### config.mk
export PLATFORM = ihp-sg13g2
export DESIGN_NAME = board_writer
export DESIGN_NICKNAME = d
export VERILOG_FILES = /design/src/rtl/board_writer.sv
export SDC_FILE = /design/constraint.sdc
export NUM_CORES = 1
export LEC_CHECK = 0
export BUFFER_PORTS_ARGS = -buffer_cell sg13g2_buf_2
export CORE_MARGIN = 24
export CORE_UTILIZATION = 53
export CTS_CLUSTER_SIZE = 5
export DETAILED_ROUTE_END_ITERATION = 10
export PLACE_DENSITY = 0.85
export SYNTH_ARGS = -nofsm -noshare
export SYNTH_HDL_FRONTEND = slang
export SYNTH_SLANG_ARGS = --single-unit
### constraint.sdc
create_clock -name clk -period 3.9 [get_ports clk]
set_input_delay 0.585 -clock clk [delete_from_list [all_inputs] [get_ports clk]]
set_output_delay 0.585 -clock clk [all_outputs]
set_load 0.03 [all_outputs]
### src/rtl/board_writer.sv
// board_writer: owns white/black stone bitmaps and counts, applies one move at a time (place, then FLIPS_PER_CYCLE-bit flip chunks); BOARD_WRITER_OCCUPY_CHECK_EN rejects occupied targets via err
module board_writer #(
  parameter int FLIPS_PER_CYCLE = 8
) (
  input  logic        clk,
  input  logic        rst,
  input  logic        init,
  input  logic        req_valid,
  output logic        req_ready,
  input  logic [5:0]  req_pos,
  input  logic        req_color,
  input  logic [63:0] req_flip,
  output logic        done,
  output logic        err,
  output logic [63:0] WhiteData,
  output logic [63:0] BlackData,
  output logic [7:0]  cnt_white,
  output logic [7:0]  cnt_black
);
  localparam int N = 64 / FLIPS_PER_CYCLE;
  localparam logic [63:0] CHUNK0 = (64'd1 << FLIPS_PER_CYCLE) - 64'd1;
  localparam logic [63:0] W_INIT = (64'd1 << 27) | (64'd1 << 36);
  localparam logic [63:0] B_INIT = (64'd1 << 28) | (64'd1 << 35);
  typedef enum logic [2:0] {IDLE, PLACE, FLIP, DONE, ERR} state_t;
  state_t      state_q, state_d;
  logic [5:0]  pos_q, pos_d;
  logic        col_q, col_d;
  logic [63:0] flip_q, flip_d, w_q, w_d, b_q, b_d;
  logic [7:0]  cw_q, cw_d, cb_q, cb_d;
  logic [6:0]  k_q, k_d;
  logic [63:0] mov, opp, mov_n, opp_n, posbit, flips;
  logic [7:0]  mcnt, ocnt, mcnt_n, ocnt_n, pc;

  function automatic logic [7:0] popcnt(input logic [63:0] v);
    logic [7:0] c;
    c = '0;
    for (int i = 0; i < 64; i++) c = c + {7'd0, v[i]};
    return c;
  endfunction

  always_comb begin
    state_d = state_q;
    pos_d = pos_q;
    col_d = col_q;
    flip_d = flip_q;
    k_d = k_q;
    mov = col_q ? w_q : b_q;
    opp = col_q ? b_q : w_q;
    mcnt = col_q ? cw_q : cb_q;
    ocnt = col_q ? cb_q : cw_q;
    mov_n = mov;
    opp_n = opp;
    mcnt_n = mcnt;
    ocnt_n = ocnt;
    posbit = 64'd1 << pos_q;
    flips = flip_q & opp & ~posbit & (CHUNK0 << (32'(k_q) * FLIPS_PER_CYCLE));
    pc = popcnt(flips);
    case (state_q)
      IDLE: if (req_valid) begin
        pos_d = req_pos;
        col_d = req_color;
        flip_d = req_flip;
        state_d = PLACE;
      end
      PLACE: begin
        k_d = '0;
        state_d = FLIP;
`ifdef BOARD_WRITER_OCCUPY_CHECK_EN
        if (|((w_q | b_q) & posbit)) state_d = ERR;
        else begin
          mov_n = mov | posbit;
          mcnt_n = mcnt + 8'd1;
        end
`else
        if (!mov[pos_q]) begin
          mov_n = mov | posbit;
          mcnt_n = mcnt + 8'd1;
          opp_n = opp & ~posbit;
          ocnt_n = opp[pos_q] ? ocnt - 8'd1 : ocnt;
        end
`endif
      end
      FLIP: begin
        mov_n = mov | flips;
        opp_n = opp & ~flips;
        mcnt_n = mcnt + pc;
        ocnt_n = ocnt - pc;
        k_d = k_q + 7'd1;
        state_d = (k_q == 7'(N - 1)) ? DONE : FLIP;
      end
      default: state_d = IDLE;
    endcase
    w_d = col_q ? mov_n : opp_n;
    b_d = col_q ? opp_n : mov_n;
    cw_d = col_q ? mcnt_n : ocnt_n;
    cb_d = col_q ? ocnt_n : mcnt_n;
  end

  always_ff @(posedge clk) begin
    if (rst || init) begin
      state_q <= IDLE;
      pos_q <= '0;
      col_q <= 1'b0;
      flip_q <= '0;
      k_q <= '0;
      w_q <= W_INIT;
      b_q <= B_INIT;
      cw_q <= 8'd2;
      cb_q <= 8'd2;
    end else begin
      state_q <= state_d;
      pos_q <= pos_d;
      col_q <= col_d;
      flip_q <= flip_d;
      k_q <= k_d;
      w_q <= w_d;
      b_q <= b_d;
      cw_q <= cw_d;
      cb_q <= cb_d;
    end
  end

  assign req_ready = state_q == IDLE;
  assign done = state_q == DONE;
`ifdef BOARD_WRITER_OCCUPY_CHECK_EN
  assign err = state_q == ERR;
`else
  assign err = 1'b0;
`endif
  assign WhiteData = w_q;
  assign BlackData = b_q;
  assign cnt_white = cw_q;
  assign cnt_black = cb_q;
endmodule

==> results.yml, run 1 <==
pwr:
  power_frac_clock_pct: 44.0
  p_leak_nw: 1620
  seq_power_share_pct: 50.1
  power_switching_mw: 1.09
  power.total_mw: 6.32
  p_int_mw: 5.23
  pwr-share-comb_pct: 5.9
  peakVddDrop_mv: 3.41
  p_sw_share_pct: 17.2
  power_density_nw_per_um2: 153
clock_tree:
  clk_pin_slew_ps: 30
  clockBufferDepth: 3
  clock-sinks: 224
  cts_buffers: 54
  htreeDepth: 3
  tritoncts: "done"
  clk_latency_ps: 330
  root_buffer: "buf_8"
yosys:
  yosys_warnings: 1
  synth_cell_type_count: 41
  synth_comb_area_leader: "simple AND/OR/NAND/NOR gates"
  synth_area_leaders: "dfrbpq_1, a21oi_1, nand2_1"
  synth_mux_area_share_pct: 12.6
  synth_xor_area_share_pct: 1.84
  synth.top_cell.area_share_pct: 32.3
  avgSynthCellArea_um2: 13.9
  syn_area_um2: 34000
  yosys.area_share.simple_pct: 26.7
  synth_common_cells: "nand2_1, a21oi_1, nor2_1, dfrbpq_1, buf_1"
  synth_most_common_cell: "nand2_1"
  synth_compound_area_share_pct: 18.2
  netlist_instances: 2446
  ys_seq_elements: 224
  synth_top_cell_by_area: "dfrbpq_1"
  ys.flop_type: "dfrbpq_1"
  ys_seq_area_share_pct: 32.3
global_route:
  grt_usage_pct: 14.1
  antenna_found_initial: 0
  grt.overflow.total: 0
  grt_max_degree: 9
  grt_pass1_wl_um: 147000
  grt_pass1_vias: 19600
timing:
  worst_slack_ps: -259
  whs_ps: 306
  fin_skew_ps: 15.4
  finalHoldViolCount: 0
  setup_violations: 12
  rsz0062_at_grt: "yes"
  slew_headroom_pct: 62.9
  final_max_slew_viol_count: 0
  fin_crit_ps: 4160
  drv_fanout: 0
  fmax_mhz: 240
  fin_crit_sh_pct: 107
  worst_slew_pin_slew_ps: 931
die:
  core_um2: 63100
  dieHeight_um: 301
  ioPinCount: 222
  initial_core_util_pct: 53.8
  die_area_um2: 90700
  tapCellCount: 0
  die_w_um: 301
  num_rows: 66
setup_path:
  crit_path_top_delay_cell: "a221oi_1"
  cp_max_fo: 8
  worstPathArrival_ps: 4360
  start_kind: "flip-flop"
  crit_top_cell: "xnor2_1"
  worst_setup_path_end_kind: "flip-flop"
  crit_type: "reg2reg"
  required_ps: 4100
  slowest_delay_ps: 260
layout:
  layout.area.seq_um2: 11000
  post-route-util_pct: 65.5
  antenna_cells: 0
  drive_above_1_share_pct: 14.2
  final_nets: 3178
  finalNonFillerCells: 3105
  area_growth_pct: 21.6
  final_area_um2: 41300
  fill_cells: 3087
  multi_input_area_um2: 20500
worst_hold_path:
  holdCritPathClass: "reg2reg"
outcome:
  violations: "setup timing"
  status: "finished, violations left"
drt:
  dr.pass1.iters: 6
  via_per_inst: 7.03
  wl_um: 103000
  drc: 0
  drt_iter0_drc: 2648
  vias: 21800
  post_drt_wl_per_cell_um: 33.1
  postRouteAntennaNets: 0
placement:
  dp.cells: 2941
  port_buffers: 220
  dp_hpwl_um: 81000
  place_area_um2: 37600
  gp_congestion: 0.592
job:
  cap_violations: 0
==> stage by stage <==
step,TNS (ps),setup WS (ps)
6_report,-1900,-259
5_1_grt,-3320,-363
4_1_cts,0,0.664
3_5_place_dp,-2250,-256
3_3_place_gp,0,44.3
2_1_floorplan,0,290
==> flip-flops by register name, summed over array words and instances (netlist names), 2 cells and up <==
register,count
cnt_black,8
k_q,7
flip_q,64
BlackData,64
WhiteData,64
state_q,2
cnt_white,8
pos_q,6
==> cell type report <==
cell class	instances	share of cell area, %
Clock inverter	1	0.0132
Multi-Input combinational cell	1896	49.6
Timing Repair Buffer	658	13.5
Tie cell	225	3.95
Sequential cell	224	26.6
Inverter	44	0.597
Clock buffer	57	5.78
==> power groups by stage <==
stage,sequential [mW],combinational (mW),clock (mW)
floorplan,3.18,0.238,0
global placement,3.19,0.336,0
detailed placement,3.19,0.344,0
CTS,3.16,0.349,2.79
global route,3.17,0.398,2.89
finish,3.17,0.372,2.78
==> layout by cell type (no fill, tap or decap), types with 15 or more instances in the layout <==
cell type,Yosys,layout
buf_1,209,372
nand2_1,356,347
a21oi_1,354,342
nor2_1,270,264
buf_2,29,262
tiehi,1,224
dfrbpq_1,224,218
mux2_1,123,118
o21ai_1,106,106
a221oi_1,101,101
and2_1,83,76
nand3_1,72,72
nor2b_1,67,62
nor3_1,68,54
mux4_1,54,54
buf_16,1,49
inv_1,42,43
xnor2_1,31,31
a21o_1,28,28
nor3_2,9,23
and3_1,23,22
buf_8,20,22
nand4_1,18,18
a22oi_1,16,16
or3_1,15,15
or2_1,16,15
nand2b_1,19,15
==> cells by family after synthesis <==
family,after synthesis
compound gates,605
simple gates,1071
mux,177
flops,224
buf+inv,324
other cells,2
xor+xnor,43
==> timing repair <==
item                       in CTS  in global routing
setup buffers                  38                 68
pin swaps                      25                 73
hold endpoints to repair        0                  0
setup endpoints to repair      12                 14
gates resized for setup        33                 81
hold buffers                    0                  0
gates cloned                    0                  0
==> critical path, delay by kind of cell, from the launching register on <==
family | cells | cell delay [ps]
multiplexers | 1 | 170
AND/OR/NAND/NOR | 6 | 720
XOR/XNOR | 6 | 980
buffers and inverters | 8 | 870
AO/OA/AOI/OAI | 7 | 1100
flip-flops | 1 | 200
==> layer usage <==
| metal | global-route usage [%] | vias up | routed length, µm |
|---|---|---|---|
| Metal1 | - | 9888 | - |
| Metal2 | 33.2 | 9821 | 43500 |
| Metal3 | 22.4 | 1979 | 44700 |
| Metal4 | 1.92 | 143 | 13500 |
| Metal5 | 0 | - | 912 |
==> worst paths after layout <==
path              start            to  slack (ps)  cells past startpoint
max reg2reg    pos_q[0]  cnt_black[6]        -260                     28
min          flip_q[42]    flip_q[42]         310                      2
max            pos_q[0]  cnt_black[6]        -260                     28
min reg2reg  flip_q[42]    flip_q[42]         310                      2
Note: power is estimated with default switching activity, not from simulation.
==> run 2: changes to the inputs <==
Settings changed: CORE_MARGIN 24 to 20, RECOVER_POWER set to 25.
==> results.yml, run 2 (synthesis results as in run 1) <==
setup_path:
  worst_setup_path_end_kind: "flip-flop"
  required_ps: 4100
  crit_family: "compound AO/OA/AOI/OAI gates"
  worstPathArrival_ps: 4250
  start_kind: "flip-flop"
  crit_buf_inv: 8
  crit_type: "reg2reg"
  cp_max_fo: 8
  crit_path_top_delay_cell: "dfrbpq_2"
  slowest_delay_ps: 230
die:
  ioPinCount: 222
  core_um2: 63100
  die_w_um: 293
  die_area_um2: 86000
  dieHeight_um: 293
  initial_core_util_pct: 53.8
  tapCellCount: 0
  num_rows: 66
clock_tree:
  clockBufferDepth: 3
  clk_latency_ps: 340
  root_buffer: "buf_8"
  htreeDepth: 3
  tritoncts: "done"
  clock-sinks: 224
  clk_pin_slew_ps: 30
  cts_buffers: 54
layout:
  final_area_um2: 40800
  antenna_cells: 0
  post-route-util_pct: 64.7
  layout_common_cells: "buf_1, a21oi_1, nand2_1, nor2_1, tiehi"
  area_growth_pct: 20.1
  drive_above_1_share_pct: 10.8
  final_nets: 3168
  finalNonFillerCells: 3095
  fill_cells: 3190
  final_common_cell: "buf_1"
global_route:
  grt_pass1_wl_um: 147000
  grt_max_degree: 9
  grt_pass1_vias: 19900
  grt_usage_pct: 14.7
  antenna_found_initial: 0
  grt.overflow.total: 0
timing:
  fin_crit_sh_pct: 104
  setup_violations: 12
  worst_slack_ps: -144
  fin_skew_ps: 20.7
  slew_headroom_pct: 63.1
  drv_fanout: 0
  final_max_slew_viol_count: 0
  fin_crit_ps: 4040
  fmax_mhz: 247
  worst_slew_pin_slew_ps: 926
  rsz0062_at_grt: "yes"
  finalHoldViolCount: 0
worst_hold_path:
  holdCritPathClass: "reg2reg"
pwr:
  power_density_nw_per_um2: 155
  pwr-share-comb_pct: 5.8
  p_sw_share_pct: 17.3
  power_switching_mw: 1.09
  p_int_mw: 5.23
  seq_power_share_pct: 50.1
  power_frac_clock_pct: 44.1
  p_leak_nw: 1620
  peakVddDrop_mv: 5.97
job:
  cap_violations: 0
drt:
  postRouteAntennaNets: 0
  via_per_inst: 7.03
  drc: 0
  dr.pass1.iters: 5
  drt_iter0_drc: 2277
  post_drt_wl_per_cell_um: 32.7
  vias: 21800
  wl_um: 101000
placement:
  place_area_um2: 37700
  port_buffers: 220
  dp_hpwl_um: 79800
  dp.cells: 2959
  gp_congestion: 0.625
outcome:
  status: "finished, violations left"
  violations: "setup timing"
[run 2: changes by cell type in the layout (fill, tap and decap cells not counted), moves of 5 or more]
cell / previous run / this run
a21oi_1: 342 / 348
a21oi_2: 12 / 6
and2_1: 76 / 81
and2_2: 7 / 2
buf_1: 372 / 441
buf_2: 262 / 192
buf_8: 22 / 16
nor3_1: 54 / 62
nor3_2: 23 / 15
[run 2: power by group through the flow]
stage	combinational, mW	sequential, mW	clock, mW
2_1_floorplan	0.238	3.18	0
3_3_place_gp	0.331	3.19	0
3_5_place_dp	0.340	3.19	0
4_1_cts	0.344	3.17	2.78
5_1_grt	0.389	3.17	2.88
6_report	0.364	3.17	2.79
[run 2: final timing paths]
| kind | from | end | slack [ps] | cells past startpoint |
|---|---|---|---|---|
| min | flip_q[34] | flip_q[34] | 300 | 2 |
| max | col_q | cnt_black[5] | -140 | 29 |
| min reg2reg | flip_q[34] | flip_q[34] | 300 | 2 |
| max reg2reg | col_q | cnt_black[5] | -140 | 29 |
[run 2: worst reg2reg max path, delay by kind of cell, from the launching register on]
family,cells,stage delay (ps)
compound gates,12,1720
buf+inv,8,920
simple gates,6,550
mux,2,260
flops,1,230
xor+xnor,1,210
[run 2: what timing repair did]
action,CTS,global route
setup endpoints to repair,12,14
pin swaps,14,60
setup buffers,29,49
hold buffers,0,0
gates resized for setup,9,65
hold endpoints to repair,0,0
cloned,0,0
[run 2: routing by layer]
metal	routed length, µm	up-vias	GRT usage, %
Metal5	1190	-	0.269
Metal4	13600	122	2.25
Metal3	43300	1931	22.9
Metal2	43200	9843	34.9
Metal1	-	9868	-
[run 2: area by class of cell]
class / count / area (µm²) / area share, %
inverter: 44 / 247 / 0.605
sequential: 224 / 11000 / 26.9
clock inverter: 1 / 5.44 / 0.0133
timing repair buffer: 648 / 5220 / 12.8
multi-input combinational: 1896 / 20300 / 49.8
clock buffer: 57 / 2390 / 5.86
tie: 225 / 1630 / 4.00
[run 2: per-stage QoR]
step,setup WS (ps),power [mW],setup TNS (ps),hold slack (ps)
6_report,-144,6.32,-976,303
5_1_grt,-355,6.43,-3650,319
4_1_cts,15.6,6.29,0,304
3_5_place_dp,-91.8,3.53,-499,298
3_3_place_gp,63.1,3.52,0,288
2_1_floorplan,290,3.42,0,276
==> run 3: changes to the inputs <==
Settings changed: PLACE_DENSITY 0.85 to 0.8.
==> results.yml, run 3 (synthesis results as in run 1) <==
layout:
  antenna_cells: 0
  finalNonFillerCells: 3076
  final_nets: 3149
  area_growth_pct: 20.3
  final_common_cell: "buf_1"
  layout_common_cells: "buf_1, nand2_1, a21oi_1, nor2_1, tiehi"
  fill_cells: 3249
  final_area_um2: 40900
  drive_above_1_share_pct: 11.6
global_route:
  grt_max_degree: 9
  grt.overflow.total: 0
  antenna_found_initial: 0
  grt_pass1_wl_um: 146000
  grt_usage_pct: 14.6
  grt_pass1_vias: 19800
pwr:
  pwr-share-comb_pct: 5.8
  p_leak_nw: 1610
  p_sw_share_pct: 17.2
  p_int_mw: 5.23
  peakVddDrop_mv: 5.77
  power_switching_mw: 1.09
  seq_power_share_pct: 50.1
  power_frac_clock_pct: 44.1
  power.total_mw: 6.32
  power_density_nw_per_um2: 155
setup_path:
  cp_max_fo: 7
  worst_setup_path_end_kind: "flip-flop"
  crit_type: "reg2reg"
  crit-reg2reg-launch: "pos_q[3]"
  r2r_setup_slack_ps: -170
  required_ps: 4100
  start_kind: "flip-flop"
  worstPathArrival_ps: 4270
  crit_start: "pos_q[3]"
die:
  die_area_um2: 86000
  num_rows: 66
  ioPinCount: 222
  dieHeight_um: 293
  die_w_um: 293
  initial_core_util_pct: 53.8
  core_um2: 63100
  tapCellCount: 0
timing:
  drv_fanout: 0
  slew_headroom_pct: 65.8
  rsz0062_at_grt: "yes"
  fin_skew_ps: 20.1
  final_max_slew_viol_count: 0
  worst_slack_ps: -171
  fin_crit_sh_pct: 104
  setup_violations: 12
  setup_tns_ps: -1290
  worst_slew_pin_slew_ps: 858
  fin_crit_ps: 4070
  finalHoldViolCount: 0
  fmax_mhz: 246
drt:
  dr.pass1.iters: 5
  route.metal4.wl_um: 11800
  via_per_inst: 6.86
  wirelength_metal2_um: 42700
  wl_um: 100000
  postRouteAntennaNets: 0
  drt_iter0_drc: 2096
  post_drt_wl_per_cell_um: 32.6
  drc: 0
  vias: 21100
  wl_metal3_um: 45100
  highest_layer: "Metal5"
placement:
  dp.cells: 2935
  place_ws_ps: -92.3
  place_area_um2: 37500
  dp_hpwl_um: 80200
  port_buffers: 220
  gp_congestion: 0.635
clock_tree:
  clockBufferDepth: 3
  tritoncts: "done"
  root_buffer: "buf_8"
  clk_latency_ps: 340
  cts_buffers: 54
  clk_pin_slew_ps: 20
  htreeDepth: 3
  clock-sinks: 224
job:
  cap_violations: 0
outcome:
  violations: "setup timing"
  status: "finished, violations left"
worst_hold_path:
  holdCritStartpoint: "flip_q[34]"
  holdCritPathClass: "reg2reg"
-- run 3: cell count changes in the layout (fill, tap and decap cells not counted), sizes merged --
| cell | previous run | this run |
|---|---|---|
| buf | 705 | 686 |
-- run 3: stage by stage --
step | hold slack, ps | util (%)
after floorplan | 276 | -
after global placement | 290 | 59.4
after detailed placement | 297 | 59.4
after CTS | 304 | 63.6
after global routing | 321 | 64.8
final | 304 | 64.8
-- run 3: power by group through the flow --
stage	sequential [mW]	combinational [mW]	clock, mW
final	3.17	0.367	2.78
after detailed placement	3.19	0.341	0
after floorplan	3.18	0.238	0
after global routing	3.17	0.394	2.89
after CTS	3.16	0.344	2.80
after global placement	3.19	0.333	0
-- run 3: worst paths after layout --
check	to	cells after the start
worst max-delay path	cnt_white[3]	27
worst min-delay path	flip_q[34]	2
worst max register to register	cnt_white[3]	27
worst min register to register	flip_q[34]	2
-- run 3: worst max-delay path, cell delays in order, from the launching register on --
cell and delay (ps):
dfrbpq_2 190, buf_8 90, buf_1 120, nand2b_1 140
buf_2 150, nor3_2 140, o21ai_1 100, a221oi_1 270
nor2_1 140, o21ai_1 160, buf_2 130, xor2_1 160
a21o_1 110, nand3_1 160, nor2_2 90, xnor2_1 150
xnor2_1 200, xnor2_1 230, mux2_1 160, nand4_1 200
nor2_1 120, o21ai_1 90, buf_2 110, buf_2 90
xnor2_1 90, a221oi_1 150, nor2_1 70, mux2_1 120
-- run 3: per-layer routing --
layer	GRT usage (%)	vias to the layer above
Metal5	0.120	-
Metal4	2.26	85
Metal3	23.9	1550
Metal2	33.4	9633
Metal1	-	9832
-- run 3: cell type report --
class	count	area [µm²]	share of cell area, %
tie cells	225	1630	4.00
inverters	44	247	0.604
multi-input cells	1896	20400	49.9
flip-flops and latches	224	11000	26.9
clock inverters	1	5.44	0.0133
repair buffers	629	5190	12.7
clock buffers	57	2390	5.85
-- run 3: what timing repair did --
action,in CTS,in global routing
hold buffers,0,0
setup endpoints to repair,10,13
cloned,0,0
pin swaps,14,81
gates resized for setup,14,103
setup buffers,17,66
endpoints found under the hold margin,0,0
